--- config.mk ---
export PLATFORM = asap7
export DESIGN_NAME = uart_xcvr_p
export DESIGN_NICKNAME = d
export VERILOG_FILES = /design/src/rtl/uart_pkg.sv /design/src/rtl/uart_baud_tick.sv /design/src/rtl/uart_xcvr_p.sv
export SDC_FILE = /design/constraint.sdc
export NUM_CORES = 1
export LEC_CHECK = 0
export BUFFER_PORTS_ARGS = -buffer_cell BUFx2_ASAP7_75t_R
export CORE_MARGIN = 2
export CORE_UTILIZATION = 55
export CORNER = BC
export DETAILED_ROUTE_END_ITERATION = 6
export PLACE_DENSITY_LB_ADDON = 0.05
export SLEW_MARGIN = 20
export SYNTH_ARGS = -nofsm -noshare
export SYNTH_HDL_FRONTEND = slang
export SYNTH_HIERARCHICAL = 1
export SYNTH_MINIMUM_KEEP_SIZE = 0
export SYNTH_SLANG_ARGS = --single-unit
--- constraint.sdc ---
# times in ps, capacitances in fF
create_clock -name clk -period 350 [get_ports clk]
set_input_delay 105 -clock clk [delete_from_list [all_inputs] [get_ports clk]]
set_output_delay 105 -clock clk [all_outputs]
set_load 5 [all_outputs]
--- src/rtl/uart_pkg.sv ---
// Shared types, parity-mode constants and parity helper for the UART transceiver.
package uart_pkg;

    localparam logic [1:0] PAR_NONE = 2'd0;
    localparam logic [1:0] PAR_EVEN = 2'd1;
    localparam logic [1:0] PAR_ODD  = 2'd2;

    // Widest payload supported; narrower words are zero-extended, which leaves parity unchanged.
    localparam int unsigned MAX_DATA_BITS = 9;

    typedef enum logic [2:0] {
        TxIdle, TxStart, TxData, TxParity, TxStop
    } tx_state_t;

    typedef enum logic [2:0] {
        RxIdle, RxStart, RxData, RxParity, RxStop, RxWaitHigh
    } rx_state_t;

    // Parity bit is present only for even/odd; the reserved mode behaves as none.
    function automatic logic par_en(input logic [1:0] mode);
        return (mode == PAR_EVEN) || (mode == PAR_ODD);
    endfunction

    // Parity bit to send (or expect) for a payload under the given mode.
    function automatic logic par_bit(input logic [MAX_DATA_BITS-1:0] data,
                                     input logic [1:0] mode);
        logic p;
        case (mode)
            PAR_NONE: p = 1'b0;
            PAR_EVEN: p = ^data;
            PAR_ODD:  p = ~(^data);
            default:  p = 1'b0;
        endcase
        return p;
    endfunction

endpackage

--- src/rtl/uart_baud_tick.sv ---
// Oversample tick generator shared by the TX and RX paths.
module uart_baud_tick #(
    parameter int unsigned DIV_WIDTH = 16
) (
    input  logic                 clk,
    input  logic                 rst,
    input  logic [DIV_WIDTH-1:0] baud_div,
    output logic                 tick
);

    logic [DIV_WIDTH-1:0] cnt_q, cnt_d;
    // Divisor copy reloaded only at wrap so a live change never strands the counter past it.
    logic [DIV_WIDTH-1:0] div_q, div_d;

    assign tick = (cnt_q == div_q);

    // Count 0..div, wrap and pick up the new divisor on the tick.
    always_comb begin
        cnt_d = cnt_q + DIV_WIDTH'(1);
        div_d = div_q;
        if (tick) begin
            cnt_d = '0;
            div_d = baud_div;
        end
    end

    // Counter and divisor registers.
    always_ff @(posedge clk) begin
        if (rst) begin
            cnt_q <= '0;
            div_q <= baud_div;
        end else begin
            cnt_q <= cnt_d;
            div_q <= div_d;
        end
    end

endmodule

--- src/rtl/uart_xcvr_p.sv ---
// Full-duplex UART transceiver: runtime parity, 1/2 stop bits, oversampled RX with error flags.
module uart_xcvr_p #(
    parameter int unsigned DATA_BITS  = 8,
    parameter int unsigned OVERSAMPLE = 16,
    parameter int unsigned DIV_WIDTH  = 16
) (
    input  logic                 clk,
    input  logic                 rst,
    input  logic [DIV_WIDTH-1:0] baud_div,
    input  logic [1:0]           parity_mode,
    input  logic                 two_stop,
    input  logic [DATA_BITS-1:0] tx_data,
    input  logic                 tx_valid,
    output logic                 tx_ready,
    output logic                 txd,
    input  logic                 rxd,
    output logic [DATA_BITS-1:0] rx_data,
    output logic                 rx_valid,
    output logic                 rx_parity_err,
    output logic                 rx_frame_err
);
    import uart_pkg::*;

    localparam int unsigned   CW         = $clog2(OVERSAMPLE + 1);
    localparam logic [CW-1:0] BIT_LAST   = CW'(OVERSAMPLE - 1);
    // Start bit counts one extra tick: the first tick after accept is the bit boundary.
    localparam logic [CW-1:0] START_LAST = CW'(OVERSAMPLE);
    localparam logic [CW-1:0] HALF_LAST  = CW'(OVERSAMPLE / 2 - 1);
    localparam logic [3:0]    DATA_LAST  = 4'(DATA_BITS - 1);

    logic tick;

    uart_baud_tick #(.DIV_WIDTH(DIV_WIDTH)) u_baud_tick (
        .clk      (clk),
        .rst      (rst),
        .baud_div (baud_div),
        .tick     (tick)
    );

    // ---------------- TX ----------------
    tx_state_t            tx_state_q, tx_state_d;
    logic [CW-1:0]        tx_cnt_q, tx_cnt_d;
    logic [3:0]           tx_bit_q, tx_bit_d;
    logic [DATA_BITS-1:0] tx_shift_q, tx_shift_d;
    logic                 tx_par_q, tx_par_d, tx_par_en_q, tx_par_en_d;
    logic                 tx_two_q, tx_two_d, tx_stop2_q, tx_stop2_d;
    logic                 txd_q, txd_d, tx_ready_q;

    assign txd      = txd_q;
    assign tx_ready = tx_ready_q;

    // TX next-state: walk start, data, optional parity and stop bits, OVERSAMPLE ticks each.
    always_comb begin
        tx_state_d  = tx_state_q;
        tx_cnt_d    = tx_cnt_q;
        tx_bit_d    = tx_bit_q;
        tx_shift_d  = tx_shift_q;
        tx_par_d    = tx_par_q;
        tx_par_en_d = tx_par_en_q;
        tx_two_d    = tx_two_q;
        tx_stop2_d  = tx_stop2_q;
        txd_d       = txd_q;
        unique case (tx_state_q)
            TxIdle: begin
                txd_d = 1'b1;
                if (tx_valid && tx_ready_q) begin
                    tx_state_d  = TxStart;
                    tx_cnt_d    = '0;
                    tx_bit_d    = '0;
                    tx_shift_d  = tx_data;
                    tx_par_d    = par_bit(MAX_DATA_BITS'(tx_data), parity_mode);
                    tx_par_en_d = par_en(parity_mode);
                    tx_two_d    = two_stop;
                    tx_stop2_d  = 1'b0;
                end
            end
            TxStart: if (tick) begin
                txd_d = 1'b0;
                if (tx_cnt_q == START_LAST) begin
                    tx_state_d = TxData;
                    tx_cnt_d   = '0;
                    txd_d      = tx_shift_q[0];
                end else begin
                    tx_cnt_d = tx_cnt_q + CW'(1);
                end
            end
            TxData: if (tick) begin
                if (tx_cnt_q == BIT_LAST) begin
                    tx_cnt_d = '0;
                    if (tx_bit_q == DATA_LAST) begin
                        tx_state_d = tx_par_en_q ? TxParity : TxStop;
                        txd_d      = tx_par_en_q ? tx_par_q : 1'b1;
                    end else begin
                        tx_bit_d   = tx_bit_q + 4'd1;
                        tx_shift_d = tx_shift_q >> 1;
                        txd_d      = tx_shift_q[1];
                    end
                end else begin
                    tx_cnt_d = tx_cnt_q + CW'(1);
                end
            end
            TxParity: if (tick) begin
                if (tx_cnt_q == BIT_LAST) begin
                    tx_cnt_d   = '0;
                    tx_state_d = TxStop;
                    txd_d      = 1'b1;
                end else begin
                    tx_cnt_d = tx_cnt_q + CW'(1);
                end
            end
            TxStop: if (tick) begin
                if (tx_cnt_q == BIT_LAST) begin
                    tx_cnt_d = '0;
                    if (tx_two_q && !tx_stop2_q) tx_stop2_d = 1'b1;
                    else                         tx_state_d = TxIdle;
                end else begin
                    tx_cnt_d = tx_cnt_q + CW'(1);
                end
            end
            default: tx_state_d = TxIdle;
        endcase
    end

    // TX state and output registers.
    always_ff @(posedge clk) begin
        if (rst) begin
            tx_state_q  <= TxIdle;
            tx_cnt_q    <= '0;
            tx_bit_q    <= '0;
            tx_shift_q  <= '0;
            tx_par_q    <= 1'b0;
            tx_par_en_q <= 1'b0;
            tx_two_q    <= 1'b0;
            tx_stop2_q  <= 1'b0;
            txd_q       <= 1'b1;
            tx_ready_q  <= 1'b1;
        end else begin
            tx_state_q  <= tx_state_d;
            tx_cnt_q    <= tx_cnt_d;
            tx_bit_q    <= tx_bit_d;
            tx_shift_q  <= tx_shift_d;
            tx_par_q    <= tx_par_d;
            tx_par_en_q <= tx_par_en_d;
            tx_two_q    <= tx_two_d;
            tx_stop2_q  <= tx_stop2_d;
            txd_q       <= txd_d;
            tx_ready_q  <= (tx_state_d == TxIdle);
        end
    end

    // ---------------- RX ----------------
    logic                 rxd_m, rxd_s;
    rx_state_t            rx_state_q, rx_state_d;
    logic [CW-1:0]        rx_cnt_q, rx_cnt_d;
    logic [3:0]           rx_bit_q, rx_bit_d;
    logic [DATA_BITS-1:0] rx_shift_q, rx_shift_d;
    logic [1:0]           rx_mode_q, rx_mode_d;
    logic                 rx_par_q, rx_par_d;
    logic [DATA_BITS-1:0] rx_data_q, rx_data_d;
    logic                 rx_valid_q, rx_valid_d, rx_perr_q, rx_perr_d, rx_ferr_q, rx_ferr_d;

    assign rx_data       = rx_data_q;
    assign rx_valid      = rx_valid_q;
    assign rx_parity_err = rx_perr_q;
    assign rx_frame_err  = rx_ferr_q;

    // RX next-state: validate start at mid-bit, then sample each bit centre.
    always_comb begin
        rx_state_d = rx_state_q;
        rx_cnt_d   = rx_cnt_q;
        rx_bit_d   = rx_bit_q;
        rx_shift_d = rx_shift_q;
        rx_mode_d  = rx_mode_q;
        rx_par_d   = rx_par_q;
        rx_data_d  = rx_data_q;
        rx_valid_d = 1'b0;
        rx_perr_d  = rx_perr_q;
        rx_ferr_d  = rx_ferr_q;
        unique case (rx_state_q)
            RxIdle: if (tick && !rxd_s) begin
                rx_state_d = RxStart;
                rx_cnt_d   = '0;
                rx_mode_d  = parity_mode;
            end
            RxStart: if (tick) begin
                if (rx_cnt_q == HALF_LAST) begin
                    rx_cnt_d   = '0;
                    rx_bit_d   = '0;
                    rx_state_d = rxd_s ? RxIdle : RxData;
                end else begin
                    rx_cnt_d = rx_cnt_q + CW'(1);
                end
            end
            RxData: if (tick) begin
                if (rx_cnt_q == BIT_LAST) begin
                    rx_cnt_d   = '0;
                    rx_shift_d = {rxd_s, rx_shift_q[DATA_BITS-1:1]};
                    if (rx_bit_q == DATA_LAST) rx_state_d = par_en(rx_mode_q) ? RxParity : RxStop;
                    else                       rx_bit_d   = rx_bit_q + 4'd1;
                end else begin
                    rx_cnt_d = rx_cnt_q + CW'(1);
                end
            end
            RxParity: if (tick) begin
                if (rx_cnt_q == BIT_LAST) begin
                    rx_cnt_d   = '0;
                    rx_par_d   = rxd_s;
                    rx_state_d = RxStop;
                end else begin
                    rx_cnt_d = rx_cnt_q + CW'(1);
                end
            end
            RxStop: if (tick) begin
                if (rx_cnt_q == BIT_LAST) begin
                    rx_cnt_d   = '0;
                    rx_data_d  = rx_shift_q;
                    rx_valid_d = 1'b1;
                    rx_perr_d  = par_en(rx_mode_q) &&
                                 (rx_par_q != par_bit(MAX_DATA_BITS'(rx_shift_q), rx_mode_q));
                    rx_ferr_d  = !rxd_s;
                    // A low stop bit may be a break: hold off until the line idles high.
                    rx_state_d = rxd_s ? RxIdle : RxWaitHigh;
                end else begin
                    rx_cnt_d = rx_cnt_q + CW'(1);
                end
            end
            RxWaitHigh: if (rxd_s) rx_state_d = RxIdle;
            default: rx_state_d = RxIdle;
        endcase
    end

    // RX synchroniser, state and output registers.
    always_ff @(posedge clk) begin
        if (rst) begin
            rxd_m      <= 1'b1;
            rxd_s      <= 1'b1;
            rx_state_q <= RxIdle;
            rx_cnt_q   <= '0;
            rx_bit_q   <= '0;
            rx_shift_q <= '0;
            rx_mode_q  <= PAR_NONE;
            rx_par_q   <= 1'b0;
            rx_data_q  <= '0;
            rx_valid_q <= 1'b0;
            rx_perr_q  <= 1'b0;
            rx_ferr_q  <= 1'b0;
        end else begin
            rxd_m      <= rxd;
            rxd_s      <= rxd_m;
            rx_state_q <= rx_state_d;
            rx_cnt_q   <= rx_cnt_d;
            rx_bit_q   <= rx_bit_d;
            rx_shift_q <= rx_shift_d;
            rx_mode_q  <= rx_mode_d;
            rx_par_q   <= rx_par_d;
            rx_data_q  <= rx_data_d;
            rx_valid_q <= rx_valid_d;
            rx_perr_q  <= rx_perr_d;
            rx_ferr_q  <= rx_ferr_d;
        end
    end

endmodule
# Word-level counts from Yosys, hierarchy flattened

Cells that the tools add are included.

Order comparisons: 0
Shift-type cells: 0
Bitwise logic cells: 4
Divide/modulo/power cells: 0
$add $sub $neg: 5
Multiplexer cells: 78
Multipliers: 0
Equality and inequality tests: 45
Reductions and logical operators: 36

Operators with widths:

| cell                    | count |
|---|---|
| $mux W3                 | 25 |
| $mux W5                 | 10 |
| $ne A2 B2 Y1 const B    | 22 |
| $mux W4                 | 9 |
| $mux W16                | 2 |
| $mux W8                 | 4 |
| $pmux W5 S3             | 2 |
| $pmux W3 S6             | 1 |
| $reduce_xor A9 Y1       | 2 |
| $add A16 B1 Y16 const B | 1 |
| $eq A16 B16 Y1          | 1 |
| $mux W1                 | 16 |
| $pmux W4 S2             | 2 |
| $pmux W8 S2             | 1 |
| $pmux W3 S5             | 1 |
| $eq A3 B2 Y1 const B    | 4 |
| $reduce_and A6 Y1       | 2 |
| $reduce_and A11 Y1      | 1 |
| $add A5 B1 Y5 const B   | 2 |
| $eq A5 B4 Y1 const B    | 2 |
| $reduce_and A5 Y1       | 2 |
| $eq A3 B3 Y1 const B    | 3 |
| $logic_not A3 Y1        | 3 |
| $reduce_and A3 Y1       | 3 |
| 23 further kinds        | 47 |

Bits in read-only memories: 0
Memories: 0
Bits in latches: 0
Word-level logic and storage cells: 192
Output and inout port bits: 13
RAM bits: 0
Flip-flop bits (word level): 94
Input bits: 31

# Depth between registers and ports, before layout

Gate-level depths: netlist (run 1).

Word-level depth: 8
Gate-level depth with buffers: 14
Gate-level depth less buffers: 10

# Cells and area by module

Netlist (run 1), hierarchy kept.

By module, submodules not included:

| module         | area an instance (sq um) | cells each | instances | sequential area each (sq um) |
|---|---|---|---|---|
| uart_xcvr_p    | 49.601                   | 396        | 1         | 18.079 |
| uart_baud_tick | 21.768                   | 155        | 1         | 9.331 |

# Least setup slack after synthesis (run 1)

Ideal clock, no wire load.

Path kind: reg2reg
Start point: reg u_baud_tick.cnt_q[8]
End point: reg tx_shift_q[5]
Cell stages (with the launch flop): 15
Clock period less this slack: 328.3 ps
Path buffers: 4
Setup slack: 21.7 ps
Data arrival time: 313.2 ps
Setup time: 15.2 ps
Required time: 334.8 ps
Cell sequence: DFFHQNx1 XOR2x2 OR4x1 OR5x1 BUFx3 BUFx3 NOR2x1 INVx1 OR4x1 OA21x2 AO21x1 BUFx6f BUFx12f NAND2x1 OA211x2

Longest elaborated chain between the ends: 3

RTL lines:

| what                        | line                 | source |
|---|---|---|
| start: declaration          | uart_baud_tick.sv:11 | `logic [DIV_WIDTH-1:0] cnt_q, cnt_d;` |
| start signal: assignment    | uart_baud_tick.sv:33 | `cnt_q <= cnt_d;` |
| $eq A16 B16 Y1              | uart_baud_tick.sv:15 | `assign tick = (cnt_q == div_q);` |
| via tick                    | uart_xcvr_p.sv:31    | `logic tick;` |
| $ne A2 B2 Y1 (no line)      | --                   |  |
| $reduce_and A5 Y1 (no line) | --                   |  |
| end signal: assignment      | uart_xcvr_p.sv:141   | `tx_shift_q <= tx_shift_d;` |
| end: declaration            | uart_xcvr_p.sv:44    | `logic [DATA_BITS-1:0] tx_shift_q, tx_shift_d;` |

The timed path passes the listed nets, and every way through them passes these cells.
A chain may end at the register's enable or synchronous reset.

# Worst setup path after layout (run 1)

Start point: reg u_baud_tick.cnt_q[1]
End point: reg tx_bit_q[0]

Longest elaborated chain between the ends: 3

RTL lines:

| what                        | line                 | source |
|---|---|---|
| $eq A16 B16 Y1              | uart_baud_tick.sv:15 |  |
| via tick                    | uart_xcvr_p.sv:31    |  |
| $ne A2 B2 Y1 (no line)      | --                   |  |
| $reduce_and A5 Y1 (no line) | --                   |  |
| end signal: assignment      | uart_xcvr_p.sv:140   | `tx_bit_q <= tx_bit_d;` |
| end: declaration            | uart_xcvr_p.sv:43    | `logic [3:0] tx_bit_q, tx_bit_d;` |

The timed path passes the listed nets, and every way through them passes these cells.

==> results.json, run 1 <==
{
  "outcome": "finished clean",
  "synth_most_common_cell": "DFFHQNx1",
  "tritoncts": "built",
  "drt-pass1-iter-count": 4,
  "drt_iter0_drc": 133,
  "period_share": 0.878,
  "r2r_setup_slack_ps": 43,
  "synth.avg_cell_area_um2": 0.130,
  "synthXorXnorAreaFrac": 0.0831,
  "synth-seq-area-share": 0.384,
  "wl_per_cell_um": 1.89,
  "postSynthCellCount": 551,
  "synth_compound_area_frac": 0.239,
  "num_antenna_cells": 0,
  "placed_cell_area_um2": 74.9,
  "dieArea_um2": 237,
  "report.final.hold_viol_count": 0,
  "die_h_um": 15.4,
  "syn_nets": 582,
  "core_region_area_um2": 125,
  "layout_min_cycle_time_ps": 307,
  "synthAdderAreaFrac": 0,
  "crit_slowest_cell": "DFFHQNx1",
  "path_clk_slew_ps": 20,
  "worstSetupPathType": "reg2reg",
  "critPathMaxFanout": 19,
  "cts_buffers": 9,
  "cts_setup_buffers": 0,
  "grt_max_degree": 29,
  "final-seq-area_um2": 27.4,
  "grt_pass1_wl_mm": 2.08,
  "relSlewSlack": 0.726,
  "start_kind": "flop",
  "grt_util_m4": 0.0295,
  "grt_usage": 0.0651,
  "clk_latency_ps": 50,
  "dpl.hpwl_um": 919,
  "cp.arrival_ps": 345,
  "crit_top_cell": "OR4x1",
  "die_w_um": 15.4,
  "power_mw": 0.813,
  "cts.path.max_buffers": 2,
  "drc": 0,
  "maxCapViolCount": 0,
  "area_growth_pct": 6.86,
  "tightestPinTransition_ps": 87.8,
  "yosys-top-cells-area": "DFFHQNx1, OA211x2, AO21x1, NAND2x1, XOR2x2",
  "synth_cell_types": 37,
  "r2r_cells": 11,
  "io_pins": 44,
  "use_m2": 0.139,
  "worst_hold_path.endpoint": "rxd_s",
  "setup_viol": 0,
  "grt_setup_unrepaired": "false",
  "design_area_um2": 76.3,
  "post_cts_resized": 0,
  "rows": 41,
  "htree_levels": 3,
  "tns_ps": 0,
  "cp.required_ps": 388,
  "hold_ws_ps": 30.6,
  "synth_seq_cells": 94,
  "slew_viol_final": 0,
  "nFillCells": 700,
  "ys_top_cells_by_count": "DFFHQNx1, INVx1, AO21x1",
  "grt_pass1_vias": 4551,
  "clock-sinks": 94,
  "post-route-util": 0.610,
  "yosys.area_share.simple": 0.213,
  "crit_chain": "XOR2x2 > OR4x1 > OR5x1 > NOR2x1 > INVx1 > OR4x1 > OA21x2 > AO21x1 > BUFx3 > OR3x1 > AOI21x1",
  "min_from": "rxd_m",
  "ant_nets": 0,
  "synth_comb_area_leader": "compound AO/OA/AOI/OAI gates",
  "multi_input_area_um2": 38.2,
  "r2r-end": "tx_bit_q[0]",
  "grt.m3_usage": 0.130,
  "io_buffers": 43,
  "p_per_area_nw_per_um2": 10700,
  "fmax_ghz": 3.25,
  "start_util": 0.571,
  "synth_top_area_frac": 0.384,
  "whs_path_depth": 1,
  "root_buffer": "BUFx4",
  "fin_skew_ps": 3.24,
  "rr_startpoint": "u_baud_tick/cnt_q[1]",
  "place_congestion": 0.550,
  "synth-main-ff-cell": "DFFHQNx1",
  "drt_wl_total_mm": 1.26,
  "vias": 4778,
  "p_leak_nw": 48.7,
  "top_usage_layer": "M2",
  "synth_top_area_cell": "DFFHQNx1",
  "critPathMaxStageDelay_ps": 53,
  "overflow": 0,
  "drive_above_1_share": 0.352,
  "routed_via_density": 7.16,
  "fin_nets": 613,
  "synthArstFlopShare": 0,
  "min_path_type": "reg2reg",
  "synth_warnings": 33,
  "vdd_drop_max_mv": 5.60,
  "end_kind": "flop",
  "crit_start": "u_baud_tick/cnt_q[1]",
  "postCtsHoldBufs": 0,
  "syn_area_um2": 71.4
}
how the worst max path moves through the flow:
| stage | end | slack (ps) | cells after the start |
|---|---|---|---|
| after floorplan | tx_shift_q[5] | 22 | 14 |
| after global placement | tx_shift_q[7] | 50 | 11 |
| final | tx_bit_q[0] | 43 | 11 |
| after CTS | tx_bit_q[0] | 43 | 11 |
| after detailed placement | rx_parity_err | 46 | 10 |
| after global routing | tx_bit_q[0] | 32 | 11 |
metal layers:
layer | up-vias | routed length [µm]
M1 | 1962 | -
M2 | 2583 | 512
M3 | 203 | 623
M4 | 30 | 90
M5 | 0 | 35
M6 | 0 | 0
M7 | - | 0
worst max-delay path, delay by kind of cell, from the launching register on:
family / cells / cell delay (ps)
xor+xnor: 1 / 24
compound gates: 3 / 49
flops: 1 / 53
buf+inv: 2 / 37
simple gates: 5 / 129
stage by stage:
stage | instances | worst slack, ps
final | 667 | 42.6
after global routing | 667 | 32.1
after CTS | 667 | 42.7
after detailed placement | 653 | 45.8
after global placement | 653 | 49.9
after floorplan | 551 | 21.7
power breakdown:
group	internal, mW	switching (mW)	leakage, nW
registers	0.425	0.0226	15.2
logic	0.0816	0.0729	32.5
clock network	0.0745	0.136	0.968
sequential cells by signal, summed over array words and instances, names as in the netlist, 2 cells and up:
| register | count |
|---|---|
| rx_data | 8 |
| tx_bit_q | 4 |
| tx_state_q | 3 |
| rx_mode_q | 2 |
| u_baud_tick/cnt_q | 16 |
| rx_state_q | 3 |
| rx_bit_q | 4 |
| rx_shift_q | 8 |
| tx_cnt_q | 5 |
| rx_cnt_q | 5 |
| u_baud_tick/div_q | 16 |
| tx_shift_q | 8 |
cells by family after synthesis:
group / after synthesis
flops: 94
xor+xnor: 37
buf+inv: 101
compound gates: 160
simple gates: 159
layout make-up:
| cell class | count | share of cell area |
|---|---|---|
| Tap cell | 82 | 0.0314 |
| Inverter | 70 | 0.0401 |
| Clock buffer | 10 | 0.0136 |
| Clock inverter | 4 | 0.00382 |
| Multi-Input combinational cell | 356 | 0.501 |
| Timing Repair Buffer | 51 | 0.0510 |
| Sequential cell | 94 | 0.359 |
layout by cell type, fill, tap and decap left out, types with 6 or more instances in the layout:
cell type / synthesis / final
AND2x2: 13 / 13
AND3x1: 25 / 25
AO21x1: 57 / 57
AOI21x1: 10 / 10
BUFx2: 20 / 43
BUFx3: 8 / 7
BUFx4: 0 / 9
DFFHQNx1: 94 / 94
INVx1: 70 / 70
NAND2x1: 40 / 40
NOR2x1: 20 / 20
OA211x2: 56 / 56
OA21x2: 18 / 18
OAI21x1: 10 / 10
OR3x1: 12 / 12
OR4x1: 13 / 13
OR5x1: 6 / 6
XNOR2x2: 16 / 16
XOR2x2: 21 / 21
Power figures use the tool's default switching activity.
==> run 2: changes to the inputs <==
--- a/config.mk
+++ b/config.mk
@@ -6,11 +6,13 @@
 export NUM_CORES = 1
 export LEC_CHECK = 0
 export BUFFER_PORTS_ARGS = -buffer_cell BUFx2_ASAP7_75t_R
+export CORE_ASPECT_RATIO = 1.2
 export CORE_MARGIN = 2
 export CORE_UTILIZATION = 55
 export CORNER = BC
 export DETAILED_ROUTE_END_ITERATION = 6
 export PLACE_DENSITY_LB_ADDON = 0.05
+export RECOVER_POWER = 100
 export SLEW_MARGIN = 20
 export SYNTH_ARGS = -nofsm -noshare
 export SYNTH_HDL_FRONTEND = slang
==> run 2 against run 1 <==
Combinational power about the same. Power increased by 14%. Clock-buffer cell count increased by 4. Routed wire length increased by 0.16%. Cell area increased by 1.7%. Critical path type unchanged. First-iteration DRC count decreased by 42%.
==> results.json, run 2 (synthesized netlist as in run 1, its figures left out) <==
{
  "outcome": "finished clean",
  "drt_iter0_drc": 77,
  "die_h_um": 16.5,
  "p_per_area_nw_per_um2": 12000,
  "place_congestion": 0.558,
  "final_common_cell": "DFFHQNx1",
  "slew_viol_final": 0,
  "num_antenna_cells": 0,
  "area_growth_pct": 8.64,
  "io_pins": 44,
  "end_kind": "flop",
  "grt_max_degree": 26,
  "cp.required_ps": 387,
  "report.final.hold_viol_count": 0,
  "grt_pass1_vias": 4533,
  "worstSetupPathType": "reg2reg",
  "vias": 4819,
  "root_buffer": "BUFx4",
  "drive_above_1_share": 0.351,
  "clock-sinks": 94,
  "fin_skew_ps": 3.87,
  "power_mw": 0.930,
  "tritoncts": "built",
  "layout_min_cycle_time_ps": 330,
  "fmax_ghz": 3.03,
  "relSlewSlack": 0.640,
  "dieArea_um2": 237,
  "grt_usage": 0.0649,
  "largestRegisters": "u_baud_tick/cnt_q (16), u_baud_tick/div_q (16)",
  "fin_nets": 613,
  "final_cell_mix": "DFFHQNx1, INVx1, AO21x1, OA211x2, BUFx2",
  "htree_levels": 3,
  "core_region_area_um2": 125,
  "maxCapViolCount": 0,
  "critPathMaxFanout": 19,
  "period_share": 0.944,
  "ant_nets": 0,
  "die_w_um": 14.4,
  "dpl.hpwl_um": 927,
  "overflow": 0,
  "path_clk_slew_ps": 21,
  "io_buffers": 43,
  "postCtsHoldBufs": 0,
  "setup_viol": 0,
  "drc": 0,
  "routed_via_density": 7.12,
  "nFillCells": 705,
  "cts_buffers": 9,
  "min_path_type": "reg2reg",
  "p_leak_nw": 49.6,
  "drt-pass1-iter-count": 4,
  "cts.path.max_buffers": 2,
  "start_kind": "flop",
  "rows": 45,
  "clk_latency_ps": 49,
  "grt_setup_unrepaired": "false",
  "wl_per_cell_um": 1.87,
  "grt_pass1_wl_mm": 2.07,
  "drt_wl_total_mm": 1.26,
  "cts_setup_buffers": 0,
  "vdd_drop_max_mv": 4.23,
  "tns_ps": 0,
  "start_util": 0.570,
  "cp.arrival_ps": 367,
  "post_cts_resized": 0,
  "tightestPinTransition_ps": 115
}
[run 2: worst paths after layout]
check | slack [ps] | to | start | cells past startpoint
setup / recovery | 20 | tx_bit_q[0] | u_baud_tick/cnt_q[14] | 10
hold / removal | 32 | rxd_s | rxd_m | 1
setup reg to reg | 20 | tx_bit_q[0] | u_baud_tick/cnt_q[14] | 10
hold reg to reg | 32 | rxd_s | rxd_m | 1
[run 2: worst max-delay path, stage by stage (launching register included)]
cell and delay, ps:
DFFHQNx1 51, XOR2x2 26, OR4x1 27, OR5x1 31, NOR2x1 13, INVx1 13, OR4x1 34, OA21x2 24
AO21x1 54, OR3x1 33, AOI21x1 8
[run 2: cell type report]
type / count / area (µm²) / share of cell area
clock buffers: 14 / 2.38 / 0.0307
clock inverters: 2 / 0.146 / 0.00188
inverters: 70 / 3.06 / 0.0395
multi-input cells: 356 / 38.2 / 0.492
flip-flops and latches: 94 / 27.4 / 0.354
well taps: 90 / 2.62 / 0.0338
repair buffers: 51 / 3.76 / 0.0485
[run 2: per-layer routing]
| layer | global-route usage | wire length (µm) | vias up |
|---|---|---|---|
| M7 | 0 | 0 | - |
| M6 | 0 | 0 | 0 |
| M5 | 0.0176 | 32 | 0 |
| M4 | 0.0210 | 89 | 36 |
| M3 | 0.139 | 654 | 220 |
| M2 | 0.136 | 487 | 2599 |
| M1 | - | - | 1964 |
[run 2: stage by stage]
step	util	instance area (µm²)	setup WS [ps]	instances	hold WS (ps)
after global routing	0.619	77.5	9.11	677	32.9
after detailed placement	0.599	75.1	21.5	661	31.1
after global placement	0.599	75.1	25.8	661	31.1
after floorplan	-	71.4	21.7	551	30.4
after CTS	0.620	77.6	21.8	677	31.4
final	0.619	77.5	19.6	677	31.8
[run 2: where the power goes]
group	leakage (nW)	switching [mW]	internal, mW
clock	2.24	0.143	0.185
combinational	32.2	0.0730	0.0811
sequential	15.2	0.0225	0.425
total	49.6	0.239	0.691
==> run 3: changes to the inputs <==
--- a/config.mk
+++ b/config.mk
@@ -5,6 +5,7 @@
 export SDC_FILE = /design/constraint.sdc
 export NUM_CORES = 1
 export LEC_CHECK = 0
+export ABC_AREA = 1
 export BUFFER_PORTS_ARGS = -buffer_cell BUFx2_ASAP7_75t_R
 export CORE_ASPECT_RATIO = 1.2
 export CORE_MARGIN = 2
==> run 3 against run 2 <==
Critical path type unchanged. Hold slack got worse by 0.85 ps. Die area is 13% higher. Area after synthesis up 18%. Sequential power shrank 2%. Clock skew shrank 0.43 ps. Cell area rose by 16%. First-iteration DRC count is 14% lower. Critical path depth rose by 2. Synthesized cell count increased by 21%. Non-clock buffer count fell by 5.
==> results.json, run 3 <==
{
  "core_region_area_um2": 149,
  "die_w_um": 15.3,
  "root_buffer": "BUFx4",
  "final-seq-area_um2": 27.4,
  "largestRegisters": "u_baud_tick/cnt_q (16), u_baud_tick/div_q (16)",
  "tritoncts": "built",
  "overflow": 0,
  "fin_nets": 736,
  "final_cell_mix": "DFFHQNx1, NOR2x1, NAND2x1, INVx1, AO21x1",
  "synth_seq_cells": 94,
  "postSynthCellCount": 667,
  "postCtsHoldBufs": 0,
  "ant_nets": 0,
  "start_util": 0.566,
  "cp.required_ps": 387,
  "io_buffers": 43,
  "ys_top_cells_by_count": "DFFHQNx1, NOR2x1, NAND2x1",
  "p_per_area_nw_per_um2": 9640,
  "synth_warnings": 33,
  "synth_most_common_cell": "DFFHQNx1",
  "yosys-top-cells-area": "DFFHQNx1, NOR2x1, NAND2x1, AO21x1, AOI21x1",
  "drt_wl_total_mm": 1.33,
  "rr_startpoint": "u_baud_tick/cnt_q[0]",
  "place_congestion": 0.528,
  "drt_iter0_drc": 66,
  "area_growth_pct": 7.32,
  "period_share": 0.883,
  "whs_path_depth": 1,
  "fin_skew_ps": 3.45,
  "worstSetupPathType": "reg2reg",
  "cts.path.max_buffers": 2,
  "rows": 49,
  "grt_setup_unrepaired": "false",
  "nFillCells": 824,
  "fmax_ghz": 3.23,
  "synth_top_area_cell": "DFFHQNx1",
  "synthArstFlopShare": 0,
  "worst_hold_path.endpoint": "rxd_s",
  "setup_viol": 0,
  "start_kind": "flop",
  "grt_pass1_vias": 4960,
  "layout_min_cycle_time_ps": 309,
  "clock-sinks": 94,
  "syn_area_um2": 84.1,
  "multi_input_area_um2": 50.8,
  "tightestPinTransition_ps": 153,
  "post-route-util": 0.607,
  "route.m3.wl_um": 690,
  "dpl.hpwl_mm": 1.03,
  "drt-pass1-iter-count": 2,
  "routed_via_density": 6.18,
  "htree_levels": 3,
  "end_kind": "flop",
  "r2r-end": "tx_shift_q[7]",
  "cts_buffers": 9,
  "report.final.hold_viol_count": 0,
  "maxCapViolCount": 0,
  "r2r_cells": 12,
  "synth_top_area_frac": 0.326,
  "slew_viol_final": 0,
  "grt_pass1_wl_mm": 2.22,
  "vdd_drop_max_mv": 4.38,
  "clk_latency_ps": 49,
  "min_from": "rxd_m",
  "io_pins": 44,
  "outcome": "finished clean",
  "post_cts_resized": 0,
  "grt_usage": 0.0633,
  "dieArea_um2": 268,
  "synth.avg_cell_area_um2": 0.126,
  "cts_setup_buffers": 0,
  "drive_above_1_share": 0.263,
  "die_h_um": 17.5,
  "num_antenna_cells": 0,
  "final_common_cell": "DFFHQNx1",
  "min_path_type": "reg2reg",
  "r2r_setup_slack_ps": 41,
  "cp.arrival_ps": 346,
  "syn_nets": 698,
  "critPathMaxFanout": 17,
  "p_leak_nw": 56.9,
  "grt_max_degree": 45,
  "vias": 4993,
  "synth-main-ff-cell": "DFFHQNx1",
  "synth-seq-area-share": 0.326,
  "wl_per_cell_um": 1.65,
  "tns_ps": 0,
  "path_clk_slew_ps": 21,
  "wl_m4_um": 67,
  "synth_cell_types": 34,
  "drc": 0,
  "relSlewSlack": 0.522,
  "wl_m2_um": 529
}
-- run 3: report_power, final --
group          total [mW]  internal, mW  leakage, nW  switching (mW)
Sequential          0.438         0.421         15.2          0.0168
Clock               0.289         0.150         1.78           0.139
Combinational       0.143        0.0677         40.0          0.0754
Total               0.870         0.639         56.9           0.231
-- run 3: stage by stage --
stage / total power, mW / cells / hold slack [ps] / area, µm² / worst slack, ps
3_5_place_dp: 0.600 / 792 / 30.9 / 88.5 / 55.2
4_1_cts: 0.878 / 808 / 31.1 / 90.6 / 55.0
6_report: 0.870 / 808 / 30.9 / 90.2 / 40.9
2_1_floorplan: 0.581 / 667 / 30.4 / 84.1 / 78.1
5_1_grt: 0.893 / 808 / 31.8 / 90.2 / 23.9
3_3_place_gp: 0.598 / 792 / 30.6 / 88.5 / 60.8
-- run 3: routing by layer --
metal / share of wire / GRT usage / up-vias
M1: - / - / 2166
M2: 0.40 / 0.130 / 2663
M3: 0.52 / 0.136 / 129
M4: 0.050 / 0.0166 / 35
M5: 0.034 / 0.0230 / 0
M6: 0 / 0 / 0
M7: 0 / 0 / -
-- run 3: worst max path at each step --
stage | start | to | slack (ps)
floorplan | u_baud_tick/cnt_q[0] | tx_shift_q[0] | 78
global placement | u_baud_tick/cnt_q[0] | tx_shift_q[6] | 61
detailed placement | u_baud_tick/cnt_q[0] | tx_shift_q[6] | 55
CTS | u_baud_tick/cnt_q[0] | tx_shift_q[7] | 55
global route | u_baud_tick/cnt_q[6] | tx_shift_q[6] | 24
finish | u_baud_tick/cnt_q[0] | tx_shift_q[7] | 41
-- run 3: logic make-up (layout without fill, tap and decap cells) --
logic type      Yosys count  after routing  synth area share
compound gates          138            138             0.172
buf+inv                 104            147            0.0673
xor+xnor                 59             59             0.114
flops                    94             94             0.326
simple gates            272            272             0.321
-- run 3: area by class of cell --
cell class / instances / share of cell area
Tap cell: 98 / 0.0317
Inverter: 85 / 0.0414
Clock inverter: 1 / 0.000808
Sequential cell: 94 / 0.304
Multi-Input combinational cell: 469 / 0.563
Timing Repair Buffer: 46 / 0.0372
Clock buffer: 15 / 0.0226
-- run 3: critical path: stages (launching register included) --
cell      delay, ps
DFFHQNx1         58
XNOR2x2          31
NAND2x1          10
NOR2x1           10
NAND2x1          15
NOR2x1           17
INVx1            31
NOR2x2           26
NAND2x2          16
NAND2x2          18
NAND2x2          34
NAND2x1          13
AOI21x1          10
